==> src/rtl/mac_mul_slice_pipe_if.sv <==
// Operand/result handshake bundle for one cross-multiply slice.
// The slave view is the slice; the master view is the driver/consumer side.
interface mac_mul_slice_pipe_if #(
    parameter int unsigned MAC_MIN_WIDTH  = 8,
    parameter int unsigned MAC_CONF_WIDTH = 2,
    parameter int unsigned MAC_INT_WIDTH  = 5 * MAC_MIN_WIDTH
);
    logic                        en;
    logic                        in_valid;
    logic                        in_ready;
    logic [4*MAC_MIN_WIDTH-1:0]  A;
    logic [MAC_MIN_WIDTH-1:0]    B;
    logic [MAC_CONF_WIDTH-1:0]   cfg;
    logic                        out_valid;
    logic                        out_ready;
    logic [MAC_INT_WIDTH-1:0]    C;
    logic                        cfg_err;

    modport master (
        output en, in_valid, A, B, cfg, out_ready,
        input  in_ready, out_valid, C, cfg_err
    );

    modport slave (
        input  en, in_valid, A, B, cfg, out_ready,
        output in_ready, out_valid, C, cfg_err
    );
endinterface

==> src/rtl/mac_mul_slice_pipe.sv <==
// Two-stage pipelined cross-multiply slice: lane LANE_IDX multiplies its B byte by the
// A bytes of its single/dual/quad lane group and returns the composed row product.
module mac_mul_slice_pipe #(
    parameter int unsigned MAC_MIN_WIDTH  = 8,
    parameter int unsigned MAC_CONF_WIDTH = 2,
    parameter int unsigned LANE_IDX       = 3,
    parameter int unsigned MAC_INT_WIDTH  = 5 * MAC_MIN_WIDTH
) (
    input  logic                    clk,
    input  logic                    rst,
    mac_mul_slice_pipe_if.slave     bus
);
    localparam int unsigned W  = MAC_MIN_WIDTH;
    localparam int unsigned PW = 2 * MAC_MIN_WIDTH;

    localparam logic [MAC_CONF_WIDTH-1:0] CFG_SINGLE = MAC_CONF_WIDTH'(0);
    localparam logic [MAC_CONF_WIDTH-1:0] CFG_DUAL   = MAC_CONF_WIDTH'(1);
    localparam logic [MAC_CONF_WIDTH-1:0] CFG_RSVD   = MAC_CONF_WIDTH'(3);
    localparam logic [1:0]                LANE       = 2'(LANE_IDX);

    logic                      s1_valid;
    logic [MAC_CONF_WIDTH-1:0] s1_cfg;
    logic [PW-1:0]             s1_prod [4];
    logic                      out_valid_q;
    logic [MAC_INT_WIDTH-1:0]  c_q;
    logic                      cfg_err_q;

    logic                      s2_adv_c;
    logic                      s1_adv_c;
    logic                      in_ready_c;
    logic                      accept_c;
    logic [PW-1:0]             prod_c [4];
    logic [1:0]                grp_mask_c;
    logic [1:0]                g0_c;
    logic [MAC_INT_WIDTH-1:0]  sum_c;

    // Flow control: a stalled S2 lets S1 hold one more beat before backpressure
    assign s2_adv_c   = !out_valid_q || bus.out_ready;
    assign s1_adv_c   = s1_valid && s2_adv_c;
    assign in_ready_c = bus.en && (!s1_valid || s2_adv_c);
    assign accept_c   = bus.in_valid && in_ready_c;

    assign bus.in_ready  = in_ready_c;
    assign bus.out_valid = out_valid_q;
    assign bus.C         = c_q;
    assign bus.cfg_err   = cfg_err_q;

    // All four lane products are formed; S2 picks the group
    for (genvar i = 0; i < 4; i++) begin : g_prod
        assign prod_c[i] = PW'(bus.A[i*W +: W]) * PW'(bus.B);
    end

    // Group mask clears the low lane-index bits that vary inside a group
    always_comb begin
        grp_mask_c = 2'b00;
        case (s1_cfg)
            CFG_SINGLE: grp_mask_c = 2'b11;
            CFG_DUAL:   grp_mask_c = 2'b10;
            default:    grp_mask_c = 2'b00;
        endcase
        g0_c = LANE & grp_mask_c;
    end

    // Compose the group's partial products at W-bit offsets relative to lane g0
    always_comb begin
        sum_c = '0;
        for (int i = 0; i < 4; i++) begin
            if ((2'(i) & grp_mask_c) == g0_c) begin
                sum_c = sum_c + (MAC_INT_WIDTH'(s1_prod[i]) << (W * 32'(2'(i) - g0_c)));
            end
        end
        if (s1_cfg == CFG_RSVD) begin
            sum_c = '0;
        end
    end

    // Stage 1: products and cfg captured per accepted beat
    always_ff @(posedge clk or negedge rst) begin
        if (!rst) begin
            s1_valid <= 1'b0;
            s1_cfg   <= '0;
            for (int i = 0; i < 4; i++) begin
                s1_prod[i] <= '0;
            end
        end else if (bus.en) begin
            if (accept_c) begin
                s1_valid <= 1'b1;
                s1_cfg   <= bus.cfg;
                s1_prod  <= prod_c;
            end else if (s1_adv_c) begin
                s1_valid <= 1'b0;
            end
        end
    end

    // Stage 2: result register; cfg_err only on the cycle a reserved beat first appears
    always_ff @(posedge clk or negedge rst) begin
        if (!rst) begin
            out_valid_q <= 1'b0;
            c_q         <= '0;
            cfg_err_q   <= 1'b0;
        end else if (bus.en) begin
            if (s2_adv_c) begin
                out_valid_q <= s1_valid;
                if (s1_valid) begin
                    c_q <= sum_c;
                end
            end
            cfg_err_q <= s2_adv_c && s1_valid && (s1_cfg == CFG_RSVD);
        end
    end
endmodule

==> src/flat_wrapper.sv <==
// flat-port wrapper written by rule: the top's interface ports become plain ports
module mac_mul_slice_pipe_flat 
#(
    parameter int unsigned MAC_MIN_WIDTH  = 8,
    parameter int unsigned MAC_CONF_WIDTH = 2,
    parameter int unsigned LANE_IDX       = 3,
    parameter int unsigned MAC_INT_WIDTH  = 5 * MAC_MIN_WIDTH
)
  (clk, rst, bus_en, bus_in_valid, bus_A, bus_B, bus_cfg, bus_out_ready, bus_in_ready, bus_out_valid, bus_C, bus_cfg_err);
  mac_mul_slice_pipe_if #(.MAC_MIN_WIDTH(MAC_MIN_WIDTH), .MAC_CONF_WIDTH(MAC_CONF_WIDTH), .MAC_INT_WIDTH(MAC_INT_WIDTH)) bus_i ();
  input  logic clk;
  input  logic rst;
  input wire logic [$bits(bus_i.en)-1:0] bus_en;
  input wire logic [$bits(bus_i.in_valid)-1:0] bus_in_valid;
  input wire logic [$bits(bus_i.A)-1:0] bus_A;
  input wire logic [$bits(bus_i.B)-1:0] bus_B;
  input wire logic [$bits(bus_i.cfg)-1:0] bus_cfg;
  input wire logic [$bits(bus_i.out_ready)-1:0] bus_out_ready;
  output wire logic [$bits(bus_i.in_ready)-1:0] bus_in_ready;
  output wire logic [$bits(bus_i.out_valid)-1:0] bus_out_valid;
  output wire logic [$bits(bus_i.C)-1:0] bus_C;
  output wire logic [$bits(bus_i.cfg_err)-1:0] bus_cfg_err;
  assign bus_i.en = bus_en;
  assign bus_i.in_valid = bus_in_valid;
  assign bus_i.A = bus_A;
  assign bus_i.B = bus_B;
  assign bus_i.cfg = bus_cfg;
  assign bus_i.out_ready = bus_out_ready;
  assign bus_in_ready = bus_i.in_ready;
  assign bus_out_valid = bus_i.out_valid;
  assign bus_C = bus_i.C;
  assign bus_cfg_err = bus_i.cfg_err;
  mac_mul_slice_pipe #(.MAC_MIN_WIDTH(MAC_MIN_WIDTH), .MAC_CONF_WIDTH(MAC_CONF_WIDTH), .LANE_IDX(LANE_IDX), .MAC_INT_WIDTH(MAC_INT_WIDTH)) u_core (.clk(clk), .rst(rst), .bus(bus_i));
endmodule
==> config.mk <==
export PLATFORM = ihp-sg13g2
export DESIGN_NAME = mac_mul_slice_pipe_flat
export DESIGN_NICKNAME = d
export VERILOG_FILES = /design/src/rtl/mac_mul_slice_pipe_if.sv /design/src/rtl/mac_mul_slice_pipe.sv /design/src/flat_wrapper.sv
export SDC_FILE = /design/constraint.sdc
export NUM_CORES = 1
export LEC_CHECK = 0
export BUFFER_PORTS_ARGS = -buffer_cell sg13g2_buf_1
export CORE_UTILIZATION = 59
export DETAILED_ROUTE_END_ITERATION = 12
export HOLD_SLACK_MARGIN = 0.15
export PLACE_DENSITY_LB_ADDON = 0.25
export SYNTH_ARGS = -nofsm -noshare
export SYNTH_HDL_FRONTEND = slang
export SYNTH_SLANG_ARGS = --single-unit
export TNS_END_PERCENT = 10
==> constraint.sdc <==
create_clock -name clk -period 2.99 [get_ports clk]
set_clock_uncertainty 0.15 [all_clocks]
set_input_delay 0.299 -clock clk [delete_from_list [all_inputs] [get_ports clk]]
set_output_delay 0.299 -clock clk [all_outputs]
set_load 0.005 [all_outputs]
==> impl_metrics.env, run 1 <==
export IMPL_grt_ovfl_total=0
export IMPL_yosys_most_used_dff="dfrbpq_1"
export IMPL_power_mw=10.17
export IMPL_worstMarginPinSlew_ns=0.3496
export IMPL_synthCells=2785
export IMPL_multi_input_area_um2=23340
export IMPL_cts_tree="built"
export IMPL_stdcell_count=3473
export IMPL_area_growth_pct=17.34
export IMPL_grt_first_pass_wirelength_um=120600
export IMPL_yosysSeqAreaShare=0.1660
export IMPL_seq_area_um2=5351
export IMPL_metal2_usage=0.3423
export IMPL_synth_distinct_cells=43
export IMPL_dpl_hpwl_um=61970
export IMPL_die_x_um=268.5
export IMPL_drv_fanout=1
export IMPL_via_per_inst=6.005
export IMPL_clk_pin_slew_worst_paths_ns=0.03
export IMPL_worst_path_max_fanout=6
export IMPL_io_buffers=89
export IMPL_cts_root_buffer_cell="buf_8"
export IMPL_ant_nets=0
export IMPL_crit_arrival_ns=3.41
export IMPL_hold_worst_slack_ns=0.1496
export IMPL_synth_avg_cell_area_um2=11.55
export IMPL_grt_use_total=0.1340
export IMPL_start_util=0.5995
export IMPL_grtUsagemetal3=0.2032
export IMPL_peakVddDrop_mv=10.69
export IMPL_cp_required_ns=3.01
export IMPL_yosysWarnings=1
export IMPL_ys_ff_latch=109
export IMPL_fin_crit_sh=1.135
export IMPL_drive_gt1_frac=0.04780
export IMPL_place_inst=3398
export IMPL_cts_made_buffers=17
export IMPL_syn_area_um2=32180
export IMPL_clock_sinks=109
export IMPL_core_um2=53680
export IMPL_hold_path_class="register to register"
export IMPL_drtIter0Drc=1330
export IMPL_drc=0
export IMPL_p_per_area_nw_per_um2=269.3
export IMPL_die_area_um2=72110
export IMPL_io_pins=90
export IMPL_timing_final_max_slew_violations=0
export IMPL_setup_viol=17
export IMPL_num_antenna_cells=0
export IMPL_nNetsFinal=3507
export IMPL_post_route_min_period_ns=3.394
export IMPL_clk_latency_ns=0.30
export IMPL_start_kind="register"
export IMPL_tapCellCount=0
export IMPL_grt_max_degree=17
export IMPL_rsz0062_at_grt="true"
export IMPL_cts_max_level=4
export IMPL_relSlewSlack=0.8606
export IMPL_final_cell_area_um2=37760
export IMPL_metal4_usage=0.003815
export IMPL_drt_total_wl_um=74610
export IMPL_crit_chain="a21o_2 > buf_1 > a21oi_2 > o21ai_1 > buf_2 > and2_1 > o21ai_1 > buf_2 > nand2b_1 > a221oi_1 > buf_1 > a221oi_1 > nand3b_1 > and3_2 > a21oi_2 > nand4_1 > a221oi_1 > nand3_1 > nor2b_2 > nor2b_2 > nand3_1 > xor2_1 > o21ai_1"
export IMPL_violations="max-fanout violations, negative setup slack"
export IMPL_top_usage_layer="Metal2"
export IMPL_maxCapViolCount=0
export IMPL_fin_ws_ns=-0.4044
export IMPL_antenna_found_initial=0
export IMPL_row_count=61
export IMPL_path_class="register to register"
export IMPL_fillCellCount=2844
export IMPL_post_dp_cell_area_um2=36160
export IMPL_grt_pass1_vias=19690
export IMPL_end_kind="register"
export IMPL_p_leak_nw=1199
export IMPL_outcome="finished with violations"
export IMPL_die_y_um=268.5
export IMPL_routedWlPerCell_um=21.48
export IMPL_crit_path_top_delay_cell="a221oi_1"
export IMPL_syn_nets=2832
export IMPL_gp_congestion=0.5315
export IMPL_hold_viol=0
export IMPL_vias=20860
export IMPL_cts_buffer_depth=2
export IMPL_dr_pass1_iters=5
export IMPL_slowest_delay_ns=0.24
export IMPL_clock_fmax_ghz=0.2946
[registers in the layout, summed over array words and instances (netlist names)]
name                  cells
u_core.s1_prod           64
u_core.bus.C             40
u_core.s1_cfg             2
u_core.bus.cfg_err        1
u_core.bus.out_valid      1
u_core.s1_valid           1
[area by class of cell]
class                      count  share of cell area
multi-input combinational   2298              0.6181
clock inverter                 3           0.0004325
timing repair buffer         947              0.2049
inverter                      87             0.01273
sequential                   109              0.1417
clock buffer                  29             0.02215
[worst paths after layout]
| path | from | to | slack (ns) | depth (start not counted) |
|---|---|---|---|---|
| setup / recovery | u_core.s1_prod[32]$_DFFE_PN0P_ | u_core.bus.C[38]$_DFFE_PN0P_ | -0.40 | 23 |
| hold / removal | u_core.bus.C[37]$_DFFE_PN0P_ | u_core.bus.C[37]$_DFFE_PN0P_ | 0.15 | 2 |
| max in group asynchronous | rst | u_core.s1_prod[21]$_DFFE_PN0P_ | 1.80 | 4 |
| hold reg to reg | u_core.bus.C[37]$_DFFE_PN0P_ | u_core.bus.C[37]$_DFFE_PN0P_ | 0.15 | 2 |
| setup reg to reg | u_core.s1_prod[32]$_DFFE_PN0P_ | u_core.bus.C[38]$_DFFE_PN0P_ | -0.40 | 23 |
| min in group asynchronous | rst | u_core.bus.C[34]$_DFFE_PN0P_ | 0.26 | 1 |
[logic make-up (layout without fill, tap and decap cells)]
logic type	after synthesis	in the layout	synth area share
flops	109	109	0.1660
buf+inv	378	1066	0.1116
xor+xnor	440	440	0.1985
mux	38	38	0.02165
compound gates	685	685	0.2104
simple gates	1135	1135	0.2919
[where the power goes]
| group | internal [mW] | switching, mW |
|---|---|---|
| Combinational | 2.62 | 3.17 |
| Sequential | 2.72 | 0.377 |
| Clock | 0.850 | 0.430 |
| Total | 6.19 | 3.98 |
[Yosys cell counts (2+ instances only)]
cell type / n / area share
buf_16: 7 / 0.0099
nand3_1: 64 / 0.018
buf_1: 173 / 0.039
a21oi_1: 193 / 0.054
and4_1: 10 / 0.0045
a21o_1: 51 / 0.020
nand4_1: 30 / 0.010
or4_1: 5 / 0.0023
buf_2: 62 / 0.017
buf_4: 18 / 0.0081
nor2b_2: 2 / 0.00079
nand2b_1: 76 / 0.021
and3_1: 8 / 0.0032
a22oi_1: 65 / 0.022
buf_8: 29 / 0.021
xnor2_1: 317 / 0.14
mux2_2: 4 / 0.0025
a21oi_2: 2 / 0.00090
inv_1: 85 / 0.014
dlygate4sd2_1: 2 / 0.00090
mux2_1: 34 / 0.019
a221oi_1: 44 / 0.020
nor3_1: 41 / 0.012
nor2b_1: 41 / 0.012
nor3_2: 5 / 0.0025
o21ai_1: 329 / 0.093
or3_1: 8 / 0.0032
nor4_1: 11 / 0.0037
or2_1: 63 / 0.018
xor2_1: 123 / 0.055
nor2_1: 173 / 0.039
nand3b_1: 11 / 0.0043
nand2_1: 501 / 0.11
and2_1: 78 / 0.022
dfrbpq_1: 109 / 0.17
nand2_2: 3 / 0.0010
or2_2: 2 / 0.00068
[routing by layer]
| layer | part of all wire | routed length (um) |
|---|---|---|
| Metal5 | 0.0046 | 341 |
| Metal4 | 0.073 | 5448 |
| Metal3 | 0.42 | 31410 |
| Metal2 | 0.50 | 37410 |
[cell usage in the layout (no fill, tap or decap), types with 4 or more instances in the layout]
| cell | instances |
|---|---|
| a21oi_1 | 183 |
| mux2_1 | 34 |
| a22oi_1 | 65 |
| buf_2 | 68 |
| inv_1 | 88 |
| a221oi_1 | 44 |
| nand2b_1 | 76 |
| buf_4 | 13 |
| a21oi_2 | 12 |
| nor2_1 | 171 |
| and3_1 | 7 |
| nand3b_1 | 11 |
| dfrbpq_1 | 103 |
| nor4_1 | 10 |
| nor3_2 | 6 |
| nand2_1 | 498 |
| xnor2_1 | 317 |
| buf_16 | 16 |
| nand4_1 | 30 |
| and2_1 | 78 |
| nor3_1 | 40 |
| or3_1 | 8 |
| a21o_1 | 51 |
| xor2_1 | 123 |
| and4_1 | 10 |
| or4_1 | 5 |
| nand3_1 | 64 |
| buf_1 | 823 |
| dfrbpq_2 | 6 |
| mux2_2 | 4 |
| buf_8 | 21 |
| nor2b_1 | 41 |
| or2_1 | 63 |
| dlygate4sd3_1 | 35 |
| o21ai_1 | 329 |
| nand2_2 | 6 |
[repair_timing]
item	CTS	global route
setup buffers	4	4
pin swaps	15	24
setup endpoints to repair	19	33
hold buffers	35	0
gates resized for setup	9	21
hold endpoints to repair	31	0
[worst max-delay path: cells and delay by family (launching register included)]
family	cells	cell delay (ns)
AOI/OAI and AO/OA	9	1.18
xor gates and xnor gates	1	0.12
and+or+nand+nor	9	1.13
DFF	1	0.19
buffers and inverters	4	0.48
[stage by stage]
step / setup TNS [ns] / setup slack (ns) / utilization
detailed placement: -7.596 / -0.3820 / 0.6737
global placement: -2.914 / -0.2124 / 0.6736
finish: -3.671 / -0.4044 / 0.7034
floorplan: -1.527 / -0.2093 / -
CTS: -2.391 / -0.3120 / 0.7012
global route: -8.657 / -0.5930 / 0.7034
(Power assumes the default switching activity.)
==> run 2, diff against run 1 <==
--- a/config.mk
+++ b/config.mk
@@ -6,11 +6,11 @@
 export NUM_CORES = 1
 export LEC_CHECK = 0
 export BUFFER_PORTS_ARGS = -buffer_cell sg13g2_buf_1
-export CORE_UTILIZATION = 59
+export CORE_UTILIZATION = 60
 export DETAILED_ROUTE_END_ITERATION = 12
 export HOLD_SLACK_MARGIN = 0.15
 export PLACE_DENSITY_LB_ADDON = 0.25
 export SYNTH_ARGS = -nofsm -noshare
 export SYNTH_HDL_FRONTEND = slang
 export SYNTH_SLANG_ARGS = --single-unit
-export TNS_END_PERCENT = 10
+export TNS_END_PERCENT = 50
==> constraint.sdc (replaced) <==
create_clock -name clk -period 4.32 [get_ports clk]
set_clock_uncertainty 0.15 [all_clocks]
set_input_delay 0.432 -clock clk [delete_from_list [all_inputs] [get_ports clk]]
set_output_delay 0.432 -clock clk [all_outputs]
set_load 0.005 [all_outputs]
==> impl_metrics.env, run 2 (synthesized netlist as in run 1, its figures left out) <==
export IMPL_layout_common_cells="nand2_1 (501), o21ai_1 (329), xnor2_1 (317), buf_1 (275), a21oi_1 (193)"
export IMPL_cts_root_buffer_cell="buf_8"
export IMPL_drt_total_wl_um=66850
export IMPL_clk_pin_slew_worst_paths_ns=0.03
export IMPL_grt_first_pass_wirelength_um=107200
export IMPL_maxCapViolCount=0
export IMPL_r2r_end="u_core.bus.C[36]$_DFFE_PN0P_"
export IMPL_setup_viol=0
export IMPL_num_antenna_cells=0
export IMPL_ctsResizeCount=0
export IMPL_path_class="input port to register"
export IMPL_die_y_um=266.6
export IMPL_antenna_found_initial=0
export IMPL_crit_start="bus_B[2]"
export IMPL_core_um2=52360
export IMPL_route_metal4_wl_um=3576
export IMPL_route_metal3_wl_um=31330
export IMPL_nNetsFinal=2879
export IMPL_grt_use_total=0.1202
export IMPL_cts_max_level=4
export IMPL_die_x_um=266.6
export IMPL_crit_arrival_ns=3.84
export IMPL_drtIter0Drc=1382
export IMPL_ant_nets=0
export IMPL_p_leak_nw=1388
export IMPL_gp_congestion=0.5339
export IMPL_routedWlPerCell_um=23.60
export IMPL_top_register="u_core.s1_prod"
export IMPL_fin_crit_sh=0.8832
export IMPL_r2r_setup_slack_ns=0.52
export IMPL_relSlewSlack=0.7831
export IMPL_io_buffers=89
export IMPL_hold_path_class="register to register"
export IMPL_cts_buffer_depth=2
export IMPL_drv_fanout=1
export IMPL_worstMarginPinSlew_ns=0.5440
export IMPL_fin_ws_ns=0.5044
export IMPL_die_area_um2=71060
export IMPL_ff2ff_path_depth=21
export IMPL_end_kind="register"
export IMPL_final_cell_area_um2=32490
export IMPL_layout_commonest_cell="nand2_1"
export IMPL_clock_sinks=109
export IMPL_cp_required_ns=4.34
export IMPL_peakVddDrop_mv=8.558
export IMPL_vias=18400
export IMPL_outcome="finished with violations"
export IMPL_area_growth_pct=0.9700
export IMPL_dpl_hpwl_um=54670
export IMPL_io_pins=90
export IMPL_dr_pass1_iters=5
export IMPL_cts_tree="built"
export IMPL_rsz0062_at_grt="false"
export IMPL_crit_top_cell="xnor2_1"
export IMPL_cts_made_buffers=17
export IMPL_drive_gt1_frac=0.01800
export IMPL_drc=0
export IMPL_fillCellCount=2943
export IMPL_cp_endpoint="u_core.s1_prod[46]$_DFFE_PN0P_"
export IMPL_slowest_delay_ns=0.33
export IMPL_final_util=0.6205
export IMPL_hold_viol=0
export IMPL_row_count=60
export IMPL_grt_pass1_vias=17540
export IMPL_r2r_start="u_core.s1_prod[34]$_DFFE_PN0P_"
export IMPL_largest_reg_flops=64
export IMPL_via_per_inst=6.496
export IMPL_grt_ovfl_total=0
export IMPL_finalSetupTns_ns=0
export IMPL_grt_max_degree=17
export IMPL_clock_fmax_ghz=0.2621
export IMPL_post_dp_cell_area_um2=31150
export IMPL_post_route_min_period_ns=3.816
export IMPL_tapCellCount=0
export IMPL_worst_path_max_fanout=8
export IMPL_start_util=0.6145
export IMPL_timing_final_max_slew_violations=0
export IMPL_crit_chain="buf_1 > buf_1 > nand2_1 > xnor2_1 > xnor2_1 > xnor2_1 > xnor2_1 > xnor2_1 > nand2_1 > a21oi_1 > a221oi_1 > or4_1 > o21ai_1 > and2_1 > o21ai_1 > a21oi_1 > o21ai_1 > a21oi_1 > xor2_1 > o21ai_1"
export IMPL_start_kind="input port"
export IMPL_place_ws_ns=0.2736
export IMPL_crit_path_top_delay_cell="xnor2_1"
export IMPL_clk_latency_ns=0.30
export IMPL_wl_metal2_um=31940
export IMPL_violations="max-fanout violations"
export IMPL_p_per_area_nw_per_um2=200.3
[run 2: cell count changes in the layout (fill, tap and decap cells not counted), sizes merged]
cell / previous run / this run
dlygate4sd3: 35 / 34
buf: 941 / 302
[run 2: how the worst min path moves through the flow]
| stage | startpoint | depth (start not counted) | end | slack, ns |
|---|---|---|---|---|
| finish | u_core.bus.C[32]$_DFFE_PN0P_ | 2 | u_core.bus.C[32]$_DFFE_PN0P_ | 0.15 |
| global route | u_core.bus.C[1]$_DFFE_PN0P_ | 2 | u_core.bus.C[1]$_DFFE_PN0P_ | 0.16 |
| CTS | u_core.bus.C[1]$_DFFE_PN0P_ | 2 | u_core.bus.C[1]$_DFFE_PN0P_ | 0.15 |
| detailed placement | u_core.bus.C[16]$_DFFE_PN0P_ | 2 | u_core.bus.C[16]$_DFFE_PN0P_ | 0.12 |
| global placement | u_core.bus.C[8]$_DFFE_PN0P_ | 2 | u_core.bus.C[8]$_DFFE_PN0P_ | 0.12 |
| floorplan | u_core.s1_prod[49]$_DFFE_PN0P_ | 2 | u_core.s1_prod[49]$_DFFE_PN0P_ | 0.11 |
[run 2: stage by stage]
| step | total power, mW | instances | hold WS (ns) |
|---|---|---|---|
| final | 6.507 | 2833 | 0.1480 |
| after global placement | 5.361 | 2776 | 0.1203 |
| after CTS | 6.464 | 2829 | 0.1503 |
| after detailed placement | 5.474 | 2776 | 0.1238 |
| after floorplan | 4.935 | 2785 | 0.1124 |
| after global routing | 6.948 | 2833 | 0.1621 |
[run 2: power breakdown]
group | internal (mW) | total [mW] | switching (mW)
Sequential | 1.88 | 2.14 | 0.258
Clock | 0.556 | 0.848 | 0.291
Combinational | 1.48 | 3.52 | 2.04
Total | 3.92 | 6.51 | 2.59
[run 2: routing by layer]
metal	GRT usage	vias up	share of wire
Metal3	0.2014	620	0.47
Metal5	0	-	0.00018
Metal2	0.2846	8413	0.48
Metal1	-	9363	-
Metal4	0.003000	6	0.053
[run 2: critical path, delay by kind of cell]
family	cells	cell delay, ns
xor+xnor	6	1.42
compound gates	8	0.96
simple gates	4	0.59
buf+inv	2	0.42
[run 2: what timing repair did]
| action | in CTS | in global routing |
|---|---|---|
| endpoints found under the setup margin | 0 | 2 |
| hold buffers | 33 | 1 |
| setup buffers | 0 | 3 |
| endpoints found under the hold margin | 33 | 1 |
[run 2: layout make-up]
class	instances	area, um2	share of cell area
flip-flops and latches	109	5340	0.1643
clock inverters	3	16.33	0.0005026
inverters	87	480.8	0.01480
clock buffers	17	749.3	0.02306
repair buffers	319	2656	0.08176
multi-input cells	2298	23250	0.7155
